$ cat src/rtl/gnss_pkg.sv
// Shared types and constants for the GNSS UART block.
package gnss_pkg;

    localparam int DATA_BITS            = 8;
    localparam int CLKS_PER_BIT_DEFAULT = 868;

    typedef enum logic [2:0] {
        RX_IDLE,
        RX_START,
        RX_DATA,
        RX_STOP,
        RX_BREAK
    } rx_state_t;

    typedef enum logic [1:0] {
        TX_IDLE,
        TX_START,
        TX_DATA,
        TX_STOP
    } tx_state_t;

endpackage

$ cat src/rtl/gnss_uart_ch.sv
// One UART channel: RX synchroniser, RX FSM, first-word-fall-through RX FIFO, TX FSM.
//   state    | meaning
//   RX_IDLE  | line high, waiting for a falling edge
//   RX_START | timing to start-bit centre, rejecting glitches
//   RX_DATA  | sampling 8 data bits LSB first
//   RX_STOP  | sampling stop bit, push or flag framing error
//   RX_BREAK | line held low after framing error, wait for high
//   TX_IDLE  | ready for a byte
//   TX_START | driving start bit
//   TX_DATA  | driving 8 data bits LSB first
//   TX_STOP  | driving stop bit
module gnss_uart_ch
    import gnss_pkg::*;
#(
    parameter int CLKS_PER_BIT = CLKS_PER_BIT_DEFAULT,
    parameter int FIFO_DEPTH   = 16
) (
    input  logic                 clk,
    input  logic                 reset,
    input  logic                 uart_rx,
    output logic                 uart_tx,
    input  logic [DATA_BITS-1:0] tx_data,
    input  logic                 tx_valid,
    output logic                 tx_ready,
    output logic [DATA_BITS-1:0] rx_data,
    output logic                 rx_valid,
    input  logic                 rx_ready,
    output logic                 rx_overflow,
    output logic                 frame_err,
    input  logic                 err_clear
);

    localparam int CW = $clog2(CLKS_PER_BIT);
    localparam int AW = $clog2(FIFO_DEPTH);
    localparam logic [CW-1:0] FULL_LOAD = CW'(CLKS_PER_BIT - 1);
    localparam logic [CW-1:0] HALF_LOAD = CW'(CLKS_PER_BIT / 2 - 1);
    localparam logic [2:0]    LAST_BIT  = 3'(DATA_BITS - 1);

    logic                 rx_meta_q, rx_sync_q;
    rx_state_t            rx_state_q, rx_state_d;
    logic [CW-1:0]        rx_cnt_q, rx_cnt_d;
    logic [2:0]           rx_idx_q, rx_idx_d;
    logic [DATA_BITS-1:0] rx_shift_q, rx_shift_d;
    logic                 rx_push, ferr_set;

    logic [AW:0]          wr_ptr_q, wr_ptr_d, rd_ptr_q, rd_ptr_d;
    logic [DATA_BITS-1:0] mem_q [FIFO_DEPTH];
    logic                 fifo_empty, fifo_full, pop, push_ok;
    logic                 ovf_q, ovf_d, ferr_q, ferr_d;

    tx_state_t            tx_state_q, tx_state_d;
    logic [CW-1:0]        tx_cnt_q, tx_cnt_d;
    logic [2:0]           tx_idx_q, tx_idx_d;
    logic [DATA_BITS-1:0] tx_shift_q, tx_shift_d;
    logic                 tx_q, tx_d, tx_ready_q, tx_ready_d;

    always_comb begin
        rx_state_d = rx_state_q;
        rx_cnt_d   = (rx_cnt_q != '0) ? rx_cnt_q - CW'(1) : rx_cnt_q;
        rx_idx_d   = rx_idx_q;
        rx_shift_d = rx_shift_q;
        rx_push    = 1'b0;
        ferr_set   = 1'b0;
        case (rx_state_q)
            RX_IDLE: if (!rx_sync_q) begin
                rx_state_d = RX_START;
                rx_cnt_d   = HALF_LOAD;
            end
            RX_START: if (rx_cnt_q == '0) begin
                if (rx_sync_q) begin
                    rx_state_d = RX_IDLE;
                end else begin
                    rx_state_d = RX_DATA;
                    rx_cnt_d   = FULL_LOAD;
                    rx_idx_d   = '0;
                end
            end
            RX_DATA: if (rx_cnt_q == '0) begin
                rx_shift_d = {rx_sync_q, rx_shift_q[DATA_BITS-1:1]};
                rx_cnt_d   = FULL_LOAD;
                rx_idx_d   = rx_idx_q + 3'd1;
                if (rx_idx_q == LAST_BIT) rx_state_d = RX_STOP;
            end
            RX_STOP: if (rx_cnt_q == '0) begin
                if (rx_sync_q) begin
                    rx_push    = 1'b1;
                    rx_state_d = RX_IDLE;
                end else begin
                    ferr_set   = 1'b1;
                    rx_state_d = RX_BREAK;
                end
            end
            RX_BREAK: if (rx_sync_q) rx_state_d = RX_IDLE;
            default:  rx_state_d = RX_IDLE;
        endcase
    end

    // A full FIFO still accepts a push when the head is popped on the same edge.
    always_comb begin
        fifo_empty = (wr_ptr_q == rd_ptr_q);
        fifo_full  = (wr_ptr_q[AW] != rd_ptr_q[AW]) && (wr_ptr_q[AW-1:0] == rd_ptr_q[AW-1:0]);
        pop        = !fifo_empty && rx_ready;
        push_ok    = rx_push && (!fifo_full || pop);
        wr_ptr_d   = push_ok ? wr_ptr_q + (AW+1)'(1) : wr_ptr_q;
        rd_ptr_d   = pop ? rd_ptr_q + (AW+1)'(1) : rd_ptr_q;
        ovf_d      = (rx_push && !push_ok) ? 1'b1 : (err_clear ? 1'b0 : ovf_q);
        ferr_d     = ferr_set ? 1'b1 : (err_clear ? 1'b0 : ferr_q);
    end

    always_comb begin
        tx_state_d = tx_state_q;
        tx_cnt_d   = (tx_cnt_q != '0) ? tx_cnt_q - CW'(1) : tx_cnt_q;
        tx_idx_d   = tx_idx_q;
        tx_shift_d = tx_shift_q;
        tx_d       = tx_q;
        tx_ready_d = tx_ready_q;
        case (tx_state_q)
            TX_IDLE: begin
                tx_d       = 1'b1;
                tx_ready_d = 1'b1;
                if (tx_valid && tx_ready_q) begin
                    tx_state_d = TX_START;
                    tx_shift_d = tx_data;
                    tx_cnt_d   = FULL_LOAD;
                    tx_d       = 1'b0;
                    tx_ready_d = 1'b0;
                end
            end
            TX_START: if (tx_cnt_q == '0) begin
                tx_state_d = TX_DATA;
                tx_d       = tx_shift_q[0];
                tx_shift_d = {1'b0, tx_shift_q[DATA_BITS-1:1]};
                tx_cnt_d   = FULL_LOAD;
                tx_idx_d   = '0;
            end
            TX_DATA: if (tx_cnt_q == '0) begin
                tx_cnt_d = FULL_LOAD;
                if (tx_idx_q == LAST_BIT) begin
                    tx_state_d = TX_STOP;
                    tx_d       = 1'b1;
                end else begin
                    tx_d       = tx_shift_q[0];
                    tx_shift_d = {1'b0, tx_shift_q[DATA_BITS-1:1]};
                    tx_idx_d   = tx_idx_q + 3'd1;
                end
            end
            TX_STOP: if (tx_cnt_q == '0) begin
                tx_state_d = TX_IDLE;
                tx_ready_d = 1'b1;
            end
            default: tx_state_d = TX_IDLE;
        endcase
    end

    always_ff @(posedge clk or posedge reset) begin
        if (reset) begin
            rx_meta_q  <= 1'b1;
            rx_sync_q  <= 1'b1;
            rx_state_q <= RX_IDLE;
            rx_cnt_q   <= '0;
            rx_idx_q   <= '0;
            rx_shift_q <= '0;
            wr_ptr_q   <= '0;
            rd_ptr_q   <= '0;
            ovf_q      <= 1'b0;
            ferr_q     <= 1'b0;
            tx_state_q <= TX_IDLE;
            tx_cnt_q   <= '0;
            tx_idx_q   <= '0;
            tx_shift_q <= '0;
            tx_q       <= 1'b1;
            tx_ready_q <= 1'b0;
        end else begin
            rx_meta_q  <= uart_rx;
            rx_sync_q  <= rx_meta_q;
            rx_state_q <= rx_state_d;
            rx_cnt_q   <= rx_cnt_d;
            rx_idx_q   <= rx_idx_d;
            rx_shift_q <= rx_shift_d;
            wr_ptr_q   <= wr_ptr_d;
            rd_ptr_q   <= rd_ptr_d;
            ovf_q      <= ovf_d;
            ferr_q     <= ferr_d;
            tx_state_q <= tx_state_d;
            tx_cnt_q   <= tx_cnt_d;
            tx_idx_q   <= tx_idx_d;
            tx_shift_q <= tx_shift_d;
            tx_q       <= tx_d;
            tx_ready_q <= tx_ready_d;
        end
    end

    always_ff @(posedge clk) begin
        if (push_ok) mem_q[wr_ptr_q[AW-1:0]] <= rx_shift_q;
    end

    assign uart_tx     = tx_q;
    assign tx_ready    = tx_ready_q;
    assign rx_valid    = !fifo_empty;
    assign rx_data     = mem_q[rd_ptr_q[AW-1:0]];
    assign rx_overflow = ovf_q;
    assign frame_err   = ferr_q;

endmodule

$ cat src/rtl/gnss_uart.sv
// Multi-channel GNSS UART: one independent gnss_uart_ch per channel plus the
// RTK fix-status synchroniser.
module gnss_uart
    import gnss_pkg::*;
#(
    parameter int NUM_CH       = 2,
    parameter int CLKS_PER_BIT = CLKS_PER_BIT_DEFAULT,
    parameter int FIFO_DEPTH   = 16
) (
    input  logic                clk,
    input  logic                reset,
    input  logic [NUM_CH-1:0]   uart_rx,
    output logic [NUM_CH-1:0]   uart_tx,
    input  logic [NUM_CH*8-1:0] tx_data,
    input  logic [NUM_CH-1:0]   tx_valid,
    output logic [NUM_CH-1:0]   tx_ready,
    output logic [NUM_CH*8-1:0] rx_data,
    output logic [NUM_CH-1:0]   rx_valid,
    input  logic [NUM_CH-1:0]   rx_ready,
    output logic [NUM_CH-1:0]   rx_overflow,
    output logic [NUM_CH-1:0]   frame_err,
    input  logic                err_clear,
    input  logic                rtk_status,
    output logic                rtk_status_sync
);

    logic rtk_meta_q, rtk_sync_q;

    for (genvar n = 0; n < NUM_CH; n++) begin : g_ch
        gnss_uart_ch #(
            .CLKS_PER_BIT (CLKS_PER_BIT),
            .FIFO_DEPTH   (FIFO_DEPTH)
        ) u_ch (
            .clk         (clk),
            .reset       (reset),
            .uart_rx     (uart_rx[n]),
            .uart_tx     (uart_tx[n]),
            .tx_data     (tx_data[8*n +: 8]),
            .tx_valid    (tx_valid[n]),
            .tx_ready    (tx_ready[n]),
            .rx_data     (rx_data[8*n +: 8]),
            .rx_valid    (rx_valid[n]),
            .rx_ready    (rx_ready[n]),
            .rx_overflow (rx_overflow[n]),
            .frame_err   (frame_err[n]),
            .err_clear   (err_clear)
        );
    end

    always_ff @(posedge clk or posedge reset) begin
        if (reset) begin
            rtk_meta_q <= 1'b0;
            rtk_sync_q <= 1'b0;
        end else begin
            rtk_meta_q <= rtk_status;
            rtk_sync_q <= rtk_meta_q;
        end
    end

    assign rtk_status_sync = rtk_sync_q;

endmodule

$ cat config.mk
export PLATFORM = ihp-sg13g2
export DESIGN_NAME = gnss_uart
export DESIGN_NICKNAME = d
export VERILOG_FILES = /design/src/rtl/gnss_pkg.sv /design/src/rtl/gnss_uart_ch.sv /design/src/rtl/gnss_uart.sv
export SDC_FILE = /design/constraint.sdc
export NUM_CORES = 1
export LEC_CHECK = 0
export BUFFER_PORTS_ARGS = -buffer_cell sg13g2_buf_2
export CORE_ASPECT_RATIO = 1.75
export CORE_MARGIN = 20
export CORE_UTILIZATION = 35
export CTS_CLUSTER_SIZE = 6
export DETAILED_ROUTE_END_ITERATION = 10
export GPL_ROUTABILITY_DRIVEN = 0
export PLACE_DENSITY = 0.62
export SYNTH_ARGS = -nofsm -noshare
export SYNTH_HDL_FRONTEND = slang
export SYNTH_SLANG_ARGS = --single-unit
$ cat constraint.sdc
create_clock -name clk -period 3.9 [get_ports clk]
set_input_delay 0.78 -clock clk [delete_from_list [all_inputs] [get_ports clk]]
set_output_delay 0.78 -clock clk [all_outputs]
set_load 0.05 [all_outputs]
After elaboration in Yosys (flattened, before gate mapping)
Memories as Yosys holds them, arrays and structs flattened.
Index checks and enable logic that the tools add are counted.
{ "word_totals": {"regBits": 128, "word_cells": 269, "in_bits": 26, "ram_bits": 256, "memories": 2} }
{ "mem_list": {"columns": ["name", "words", "width", "rd", "rd_clocked_by_memory_dff", "write_ports", "line", "rtl"], "rows": [
  ["g_ch[0].u_ch.mem_q", 16, 8, 1, 0, 1, "gnss_uart_ch.sv:47", "logic [DATA_BITS-1:0] mem_q [FIFO_DEPTH];"],
  ["g_ch[1].u_ch.mem_q", 16, 8, 1, 0, 1, "gnss_uart_ch.sv:47", null]
]} }
{ "classes": {"eq_ne": 50, "reduce_logical": 60, "add_sub_neg": 12, "mux": 111} }
{ "op_table": {"columns": ["operator", "n"], "rows": [
  ["two-way mux 10 bit", 16],
  ["two-way mux 3 bit", 26],
  ["two-way mux 8 bit", 8],
  ["one-hot mux 10 bit (3 select lines)", 2],
  ["one-hot mux 8 bit (3 select lines)", 2],
  ["zero test 10 bit", 4],
  ["inequality test 2 x 1 -> 1 bit (second input constant)", 20],
  ["one-hot mux 10 bit (2 select lines)", 2],
  ["nonzero test 10 bit", 4],
  ["subtractor 10 x 1 -> 10 bit (second input constant)", 4],
  ["two-way mux 1 bit", 31],
  ["one-hot mux 3 bit (5 select lines)", 2],
  ["two-way mux 2 bit", 12],
  ["one-hot mux 3 bit (2 select lines)", 4],
  ["adder 5 x 1 -> 5 bit (second input constant)", 4],
  ["AND reduction 5 bit", 4],
  ["nonzero test 2 bit", 10],
  ["equality test 3 bit (second input constant)", 6],
  ["one-hot mux 2 bit (4 select lines)", 2],
  ["AND reduction 4 bit", 4],
  ["adder 3 x 1 -> 3 bit (second input constant)", 4],
  ["equality test 3 x 2 -> 1 bit (second input constant)", 4],
  ["inequality test 2 bit (second input constant)", 6],
  ["AND reduction 6 bit", 2],
  ["17 further kinds", 50]
]} }

Logic depth before layout (Yosys ltp)
Gate-level depths: netlist of the first run.
{ "logic_depth": {"ltp_word": 8, "mapped_depth": 11, "depth_no_buf": 5} }

Modules after synthesis
From an unflattened synthesis of the first run, not the netlist that was laid out.
{ "hier_totals": {"hier_cells": 1404, "hier_area_um2": 33849.3} }
{ "by_module_without_submodules": {"columns": ["mod", "instances", "seq_area_each_um2", "cells_per_inst", "area_each_um2"], "rows": [
  ["gnss_uart_ch (g_ch[0].u_ch)", 1, 9356.9, 700, 16939.2],
  ["gnss_uart_ch (g_ch[1].u_ch)", 1, 9356.9, 701, 16804.9],
  ["gnss_uart", 1, 98.0, 3, 105.2]
]} }

Worst setup path before layout of the first run
No wires, ideal clock.
{ "synth_timing": {"path_type": "register -> output", "from": "register g_ch[0].u_ch.rd_ptr_q[0]", "to": "output port rx_data[3]", "t_arrival_ns": 1.525, "stages_incl_launch_ff": 7, "path_slack_ns": 1.595, "path_cell_list": "dfrbpq_1 -> buf_2 -> buf_2 -> buf_1 -> mux4_1 -> a21oi_1 -> o21ai_1"} }
{ "synth_between": {"elab_chain_cells": 1} }
{ "synth_lines": {"columns": ["element", "line", "rtl"], "rows": [
  ["start: declaration", "gnss_uart_ch.sv:46", "logic [AW:0] wr_ptr_q, wr_ptr_d, rd_ptr_q, rd_ptr_d;"],
  ["start signal: assignment", "gnss_uart_ch.sv:181", "rd_ptr_q <= rd_ptr_d;"],
  ["memory read (16 x 8 bit)", null, null],
  ["end: declaration", "gnss_uart.sv:17", "output logic [NUM_CH*8-1:0] rx_data,"]
]} }
Every way passes these cells.

Worst setup path in the final report of the first run
{ "layout_timing": {"from": "register g_ch[0].u_ch.rd_ptr_q[0]", "to": "output port rx_data[4]"} }
Same word-level chain as after synthesis.

==> metrics.md, run 1 <==
| Metric | Value |
|---|---|
| Routed vias | 11.4k |
| Post-Synthesis Cell Area | 33600 sq um |
| Drt drc | 0 |
| Largest family of logic cells by synthesized area | multiplexers |
| Logic pwr share | a little over an eighth |
| Clk network pwr share | a little under two fifths |
| Non-Filler Instances | between 1.5k and 2k |
| Die X | ~270 um |
| Worst skew pair latency | 0.33 ns |
| Remaining antenna violation count | 0 |
| Sw Pwr | between 2 and 2.5 mW |
| Placed Instances | 1695 |
| Core footprint | 94500 sq um |
| Total Wirelength | 58.2 mm |
| Total setup buffers inserted after CTS | 0 |
| Sw frac | between 10% and 20% |
| Unique masters post-synth | 32 |
| Hold Crit Endpoint | g_ch[0].u_ch.rx_sync_q |
| Most common cell after layout, fill and taps aside | dfrbpq_1 |
| R2R Setup Slk | between 1 and 1.5 ns |
| IO Count | 53 |
| TritonCTS buffer count | just over 80 |
| Area delta synth->final | 15.6% |
| Max Slew Vio Count | 0 |
| Fin nets | between 1.5k and 2k |
| Clock slew at reported path FFs | 0.02 ns |
| Clock sinks | 384 |
| Worst-path fanout max | 8 |
| Compound-gate portion of the synthesized area | 3.64% |
| Sequential-to-total area share from yosys stat | 55.9% |
| Total negative setup slack | 0 ns |
| Crit path DAT | 2.00 ns |
| Tmin final | 2.78 ns |
| Initial DRC count | 528 |
| Hold slack final | between 0.15 and 0.2 ns |
| # port buffers | 52 |
| Yosys reg bits | 384 |
| Full die area | 124000 sq um |
| Critical Path, Cell by Cell | buf_1 -> buf_1 -> mux4_1 -> mux4_1 -> buf_2 |
| N_taps | 0 |
| P_leak | ~3700 nW |
| Worst Setup Path Type | flop to output port |
| Antenna violations before repair | 0 |
| Total grt overflow | 0 |
| # diodes | 0 |
| Worst r2r dst | g_ch[1].u_ch.mem_q[12][4] |
| GRT Resource Usage Total | 6.24% |
| TritonCTS clock tree | done |
| Die height | 450 um |
| Final period util | 71.4% |
| Most frequent cells in the layout | dfrbpq_1, mux2_1, tiehi |
| Number of global-route vias before repair | roughly 12k |
| Synth Area per Inst | 23.3 sq um |
| Post-CTS sizing | 0 |
| DP Worst Slack | 1.39 ns |
| Achievable frequency | approximately 0.36 GHz |
| Xor and xnor area share after synthesis | 1.86% |
| Pin count of the biggest net entering global routing | 17 |
| Flop pwr share | 49.4% |
| Clock tree buffer depth | 3 |
| Slew @ Worst Pin | 1.01 ns |
| RSZ-0062 raised after global routing | no |
| Violated checks | max-fanout violations |
| Starting Density | 35.6% |
| Critical Path Slowest Stage Cell | dfrbpq_1 |
| Path category of the worst min-delay check | flop to flop |
| Cts hold-fix bufs | 0 |
| Worst Hold Launch | g_ch[0].u_ch.rx_meta_q |
| Mapped Cells | ~1.4k |
| Pwr/cell area | about 300 nW/um^2 |
| Dpl hpwl | 43.6 mm |
| Post-synthesis simple-gate area fraction | 8.38% |
| Setup violators final | 0 |
| Max-cap violations | 0 |
| Fraction of synthesized area in multiplexers | 24.8% |
| Share of layout cells above drive strength 1 | 7.94% |
| R2R cell count | 6 |
| Slack of the critical path | 1.12 ns |
| Max transition margin | 59.8% |
| H-tree Lvls | 4 |
| Ys Warns | 1 |
| Hold Path Depth | 0 |
| Via density | between 6 and 7 |
| Worst Skew | about 0.029 ns |
| Rows | 107 |
| Clock root cell | buf_16 |
| Worst stage delay on the critical path | 0.37 ns |
| Int Pwr | 9.62 mW |
| Pins over their fanout limit | 1 |
| Top_reg_cell synth | dfrbpq_1 |
| WP data required | 3.12 ns |
| CP Capture Type | output port |
| Status | finished, violations left |
| Wirelength per Cell | about 33 um |
| Max VDD drop | 2.14 mV |
| Final Hold Violating Endpoints | 0 |
| Crit path launch type | flop |
| Drt pass-1 iters | 5 |
| Global-route wire length before repair | 89.1 mm |
| R2R Path Start | g_ch[1].u_ch.rx_cnt_q[0] |
==> layout make-up <==
class | count | area, sq um
inverter | 23 | 125
timing repair buffer | 183 | 1420
clock buffer | 81 | 3670
sequential | 384 | 18800
multi-input combinational | 849 | 13000
fill | 5445 | 55600
tie | 256 | 1860
==> through the flow <==
stage	util [%]	total power, mW	area (sq um)
after detailed placement	37.3	7.39	35200
final	41.2	11.7	38900
after floorplan	-	7.17	35500
after CTS	41.2	11.7	38900
after global routing	41.2	12.0	38900
after global placement	37.3	7.36	35200
==> layer usage <==
layer | GRT usage [%] | wire length, um | up-vias
Metal5 | 0 | 4 | -
Metal4 | 0.149 | 1690 | 2
Metal3 | 8.08 | 21300 | 228
Metal2 | 17.8 | 35300 | 5265
Metal1 | - | - | 5939
==> registers in the layout (all words and copies together) (netlist names) <==
register / count
g_ch.u_ch.mem_q: 256
g_ch.u_ch.rx_cnt_q: 20
g_ch.u_ch.tx_cnt_q: 20
g_ch.u_ch.rx_shift_q: 16
g_ch.u_ch.tx_shift_q: 16
g_ch.u_ch.rd_ptr_q: 10
g_ch.u_ch.wr_ptr_q: 10
g_ch.u_ch.rx_idx_q: 6
g_ch.u_ch.rx_state_q: 6
g_ch.u_ch.tx_idx_q: 6
g_ch.u_ch.tx_state_q: 4
g_ch.u_ch.frame_err: 2
g_ch.u_ch.rx_meta_q: 2
g_ch.u_ch.rx_overflow: 2
g_ch.u_ch.rx_sync_q: 2
g_ch.u_ch.tx_ready: 2
g_ch.u_ch.uart_tx: 2
rtk_meta_q: 1
rtk_status_sync: 1
==> worst max-delay path: cells and delay by family (launching register included) <==
kind / cells / cell delay [ns]
muxes: 2 / 0.51
DFF: 1 / 0.37
buffers and inverters: 3 / 0.82
==> kinds of logic after synthesis <==
| logic type | after synthesis |
|---|---|
| mux | 382 |
| xor+xnor | 43 |
| compound gates | 128 |
| simple gates | 296 |
| buf+inv | 212 |
| flops | 384 |
| other cells | 1 |
==> how the worst max path moves through the flow <==
stage / endpoint / start / slack, ns
after floorplan: g_ch[0].u_ch.frame_err / reset / 0.72
after global placement: rx_data[4] / g_ch[0].u_ch.rd_ptr_q[0] / 1.41
after detailed placement: rx_data[5] / g_ch[0].u_ch.rd_ptr_q[0] / 1.39
after CTS: rx_data[5] / g_ch[0].u_ch.rd_ptr_q[0] / 1.03
after global routing: rx_data[5] / g_ch[0].u_ch.rd_ptr_q[0] / 0.97
final: rx_data[4] / g_ch[0].u_ch.rd_ptr_q[0] / 1.12
==> power by group through the flow <==
stage	logic, mW	registers (mW)	clock network [mW]
final	1.58	5.77	4.33
after floorplan	1.46	5.71	0
after global routing	1.67	5.79	4.53
after global placement	1.56	5.80	0
after detailed placement	1.58	5.81	0
after CTS	1.58	5.77	4.38
==> cell usage after synthesis (19+ instances only) <==
library cell  instances  area, sq um
nand3_1              33          299
and2_1               19          172
buf_4                29          421
buf_2                30          272
nand2_1              64          464
buf_1               127          922
nor2b_1              30          272
dfrbpq_1            384        18800
o21ai_1              70          635
nand4_1              34          370
xnor2_1              26          377
a21oi_1              39          354
inv_1                23          125
nor2_1               41          298
mux2_1              311         5640
mux4_1               71         2710
(Power assumes the default switching activity.)
==> run 2, diff against run 1 <==
--- a/config.mk
+++ b/config.mk
@@ -5,6 +5,7 @@
 export SDC_FILE = /design/constraint.sdc
 export NUM_CORES = 1
 export LEC_CHECK = 0
+export ABC_AREA = 1
 export BUFFER_PORTS_ARGS = -buffer_cell sg13g2_buf_2
 export CORE_ASPECT_RATIO = 1.75
 export CORE_MARGIN = 20
==> constraint.sdc (replaced) <==
create_clock -name clk -period 2.9 [get_ports clk]
set_input_delay 0.58 -clock clk [delete_from_list [all_inputs] [get_ports clk]]
set_output_delay 0.58 -clock clk [all_outputs]
set_load 0.05 [all_outputs]
==> metrics.md, run 2 <==
| Metric | Value |
|---|---|
| Sequential-to-total area share from yosys stat | 51.7% (-4.2 points) |
| Dpl hpwl | 59.7 mm (+37%) |
| Most frequent CP cell | nand4_1 |
| Pwr/cell area | 418 nW/um^2 (+39%) |
| Total grt overflow | 0 (unchanged) |
| Die X | 284 um (+3.4%) |
| Initial DRC count | 1411 (+170%) |
| Worst-path fanout max | 8 (unchanged) |
| Sw Pwr | 4.38 mW (+110%) |
| Path category of the worst min-delay check | flop to flop |
| Die height | 466 um (+3.6%) |
| Wirelength per Cell | 28.1 um (-14%) |
| Slew @ Worst Pin | 0.624 ns (-0.385 ns) |
| Cts hold-fix bufs | 0 (unchanged) |
| Max-cap violations | 0 (unchanged) |
| Final instance area | 41400 sq um (+6.3%) |
| Full die area | 132000 sq um (+7.1%) |
| Pin count of the biggest net entering global routing | 17 (unchanged) |
| Most common cell after layout, fill and taps aside | nand2_1 |
| Final period util | 87.8% |
| Drt drc | 0 (unchanged) |
| Share of layout cells above drive strength 1 | 6.42% (-1.5 points) |
| TritonCTS buffer count | 81 (unchanged) |
| Compound-gate portion of the synthesized area | 8.32% (+4.7 points) |
| Number of global-route vias before repair | 16.6k (+39%) |
| RSZ-0062 raised after global routing | no |
| H-tree Lvls | 4 (unchanged) |
| Worst skew pair latency | 0.31 ns (-0.02 ns) |
| Flop pwr share | 46.5% (-2.9 points) |
| # port buffers | 52 (unchanged) |
| Largest family of logic cells by synthesized area | simple AND/OR/NAND/NOR gates |
| Setup violators final | 0 (unchanged) |
| Rows | 112 (+4.7%) |
| Mapped Cells | 2344 (+62%) |
| Global-route wire length before repair | 118 mm (+32%) |
| Xor and xnor area share after synthesis | 1.88% (+0.021 points) |
| Crit path DAT | 2.73 ns (+0.73 ns) |
| Drt pass-1 iters | 5 (unchanged) |
| Area delta synth->final | 13.7% |
| Max VDD drop | 7.36 mV (+240%) |
| GRT Resource Usage Total | 7.66% (+1.4 points) |
| Violated checks | max-fanout violations |
| Routed vias | 17.3k (+51%) |
| Most frequent cells after synthesis | nand2_1, dfrbpq_1, nand3_1 |
| N_taps | 0 (unchanged) |
| Top_reg_cell synth | dfrbpq_1 |
| Starting Density | 35.3% (-0.29 points) |
| Crit path launch type | flop |
| Ys Warns | 1 (unchanged) |
| Most frequent cell after synthesis | nand2_1 |
| Clock slew at reported path FFs | 0.02 ns (about the same) |
| # diodes | 0 (unchanged) |
| Fin nets | 2770 (+54%) |
| Int Pwr | 12.9 mW (+34%) |
| Yosys reg bits | 384 (unchanged) |
| Post-Synthesis Cell Area | 36400 sq um (+8.1%) |
| Post-synthesis simple-gate area fraction | 28.2% (+20 points) |
| Critical Path, Cell by Cell | nor2_2 -> nand4_1 -> nor3_2 -> nand4_1 -> nor3_2 -> buf_1 -> nand4_1 -> nand2_1 -> nand2_1 |
| # fillers | 6461 (+19%) |
| Clock sinks | 384 (unchanged) |
| Unique masters post-synth | 32 (unchanged) |
| Total Wirelength | 77.1 mm (+32%) |
| Tmin final | 2.55 ns |
| Sw frac | 25.3% (+7.7 points) |
| Core footprint | 103000 sq um (+9.0%) |
| Logic pwr share | 19.6% (+6.1 points) |
| Status | finished, violations left |
| Antenna violations before repair | 0 (unchanged) |
| Remaining antenna violation count | 0 (unchanged) |
| Synth top area cells | dfrbpq_1, nand2_1, nand3_1 |
| Final Hold Violating Endpoints | 0 (unchanged) |
| Max transition margin | 75.1% (+15 points) |
| Pins over their fanout limit | 1 (unchanged) |
| Max reg flops | 256 (unchanged) |
| P_leak | 4050 nW (+8.0%) |
| Area share of the largest cell type after synthesis | 51.7% (-4.2 points) |
| Total power after layout | 17.3 mW (+48%) |
| Synth Area per Inst | 15.5 sq um (-33%) |
| Worst stage delay on the critical path | 0.53 ns (+0.16 ns) |
| Reg area | 18800 sq um (unchanged) |
| WP data required | 3.09 ns (-0.03 ns) |
| Clock root cell | buf_16 |
| Critical Path Slowest Stage Cell | nand4_1 |
| Achievable frequency | approximately 0.39 GHz |
| IO Count | 53 (unchanged) |
| Clock tree buffer depth | 3 (unchanged) |
| CP Capture Type | flop |
| TritonCTS clock tree | done |
| Fraction of synthesized area in multiplexers | 0.150% (-25 points) |
| Total negative setup slack | 0 ns (unchanged) |
| Worst Setup Path Type | flop to flop |
| Most frequent cells in the layout | nand2_1, dfrbpq_1, tiehi |
| Multi-input logic area | 14000 sq um (+7.7%) |
| Max Slew Vio Count | 0 (unchanged) |
| Via density | 6.31 (-1.9%) |
| DP Area | 37700 sq um (+6.9%) |
| Worst Skew | 0.0102 ns (-0.0187 ns) |
| Yosys top cell by area | dfrbpq_1 |
| Clk network pwr share | 33.9% (-3.2 points) |
run 2: cells by family after synthesis:
group | count (synthesis)
multiplexers | 3
XOR/XNOR | 47
AND/OR/NAND/NOR | 1234
AO/OA/AOI/OAI | 312
other | 1
buffers and inverters | 363
flip-flops | 384
run 2: layout make-up:
type,count,share of cell area (%)
timing repair buffer,305,5.65
clock buffer,81,8.88
tie,256,4.49
sequential,384,45.5
multi-input combinational,1596,33.9
inverter,120,1.60
run 2: critical path, delay by kind of cell, from the launching register on:
family,cells,cell delay [ns]
and+or+nand+nor,8,1.98
buffers and inverters,1,0.22
DFF,1,0.21
run 2: stage by stage:
stage / cells / hold slack [ns] / worst slack, ns / utilization, %
after floorplan: 2599 / 0.184 / 0.991 / -
after global placement: 2656 / 0.185 / 0.548 / 36.5
after detailed placement: 2658 / 0.185 / 0.223 / 36.5
after CTS: 2739 / 0.187 / 0.218 / 40.1
after global routing: 2742 / 0.193 / 0.168 / 40.1
final: 2742 / 0.188 / 0.354 / 40.1
run 2: power by group through the flow:
stage          Clock (mW)  Combinational (mW)  Sequential [mW]
6_report             5.86                3.38             8.05
5_1_grt              6.14                3.75             8.09
4_1_cts              5.93                3.39             8.05
3_5_place_dp            0                3.37             8.10
3_3_place_gp            0                3.33             8.08
2_1_floorplan           0                2.46             7.97
run 2: worst paths after layout:
check	from	end	slack [ns]	cells past startpoint
min	g_ch[0].u_ch.rx_meta_q	g_ch[0].u_ch.rx_sync_q	0.19	0
max	g_ch[1].u_ch.rx_cnt_q[0]	g_ch[1].u_ch.mem_q[14][6]	0.35	9
max in group asynchronous	reset	g_ch[0].u_ch.rd_ptr_q[0]	1.56	5
min reg2reg	g_ch[0].u_ch.rx_meta_q	g_ch[0].u_ch.rx_sync_q	0.19	0
min in group asynchronous	reset	g_ch[1].u_ch.rx_cnt_q[9]	0.58	2
max reg2reg	g_ch[1].u_ch.rx_cnt_q[0]	g_ch[1].u_ch.mem_q[14][6]	0.35	9
run 2: metal layers:
| metal | GRT usage (%) | up-vias | routed length (um) |
|---|---|---|---|
| Metal1 | - | 8626 | - |
| Metal2 | 22.8 | 8002 | 45100 |
| Metal3 | 9.05 | 679 | 26300 |
| Metal4 | 0.341 | 3 | 5620 |
| Metal5 | 0 | - | 14 |
run 2: what timing repair did:
| item | CTS | global route |
|---|---|---|
| setup endpoints to repair | 0 | 7 |
| resized for setup | 0 | 0 |
| setup buffers | 0 | 3 |
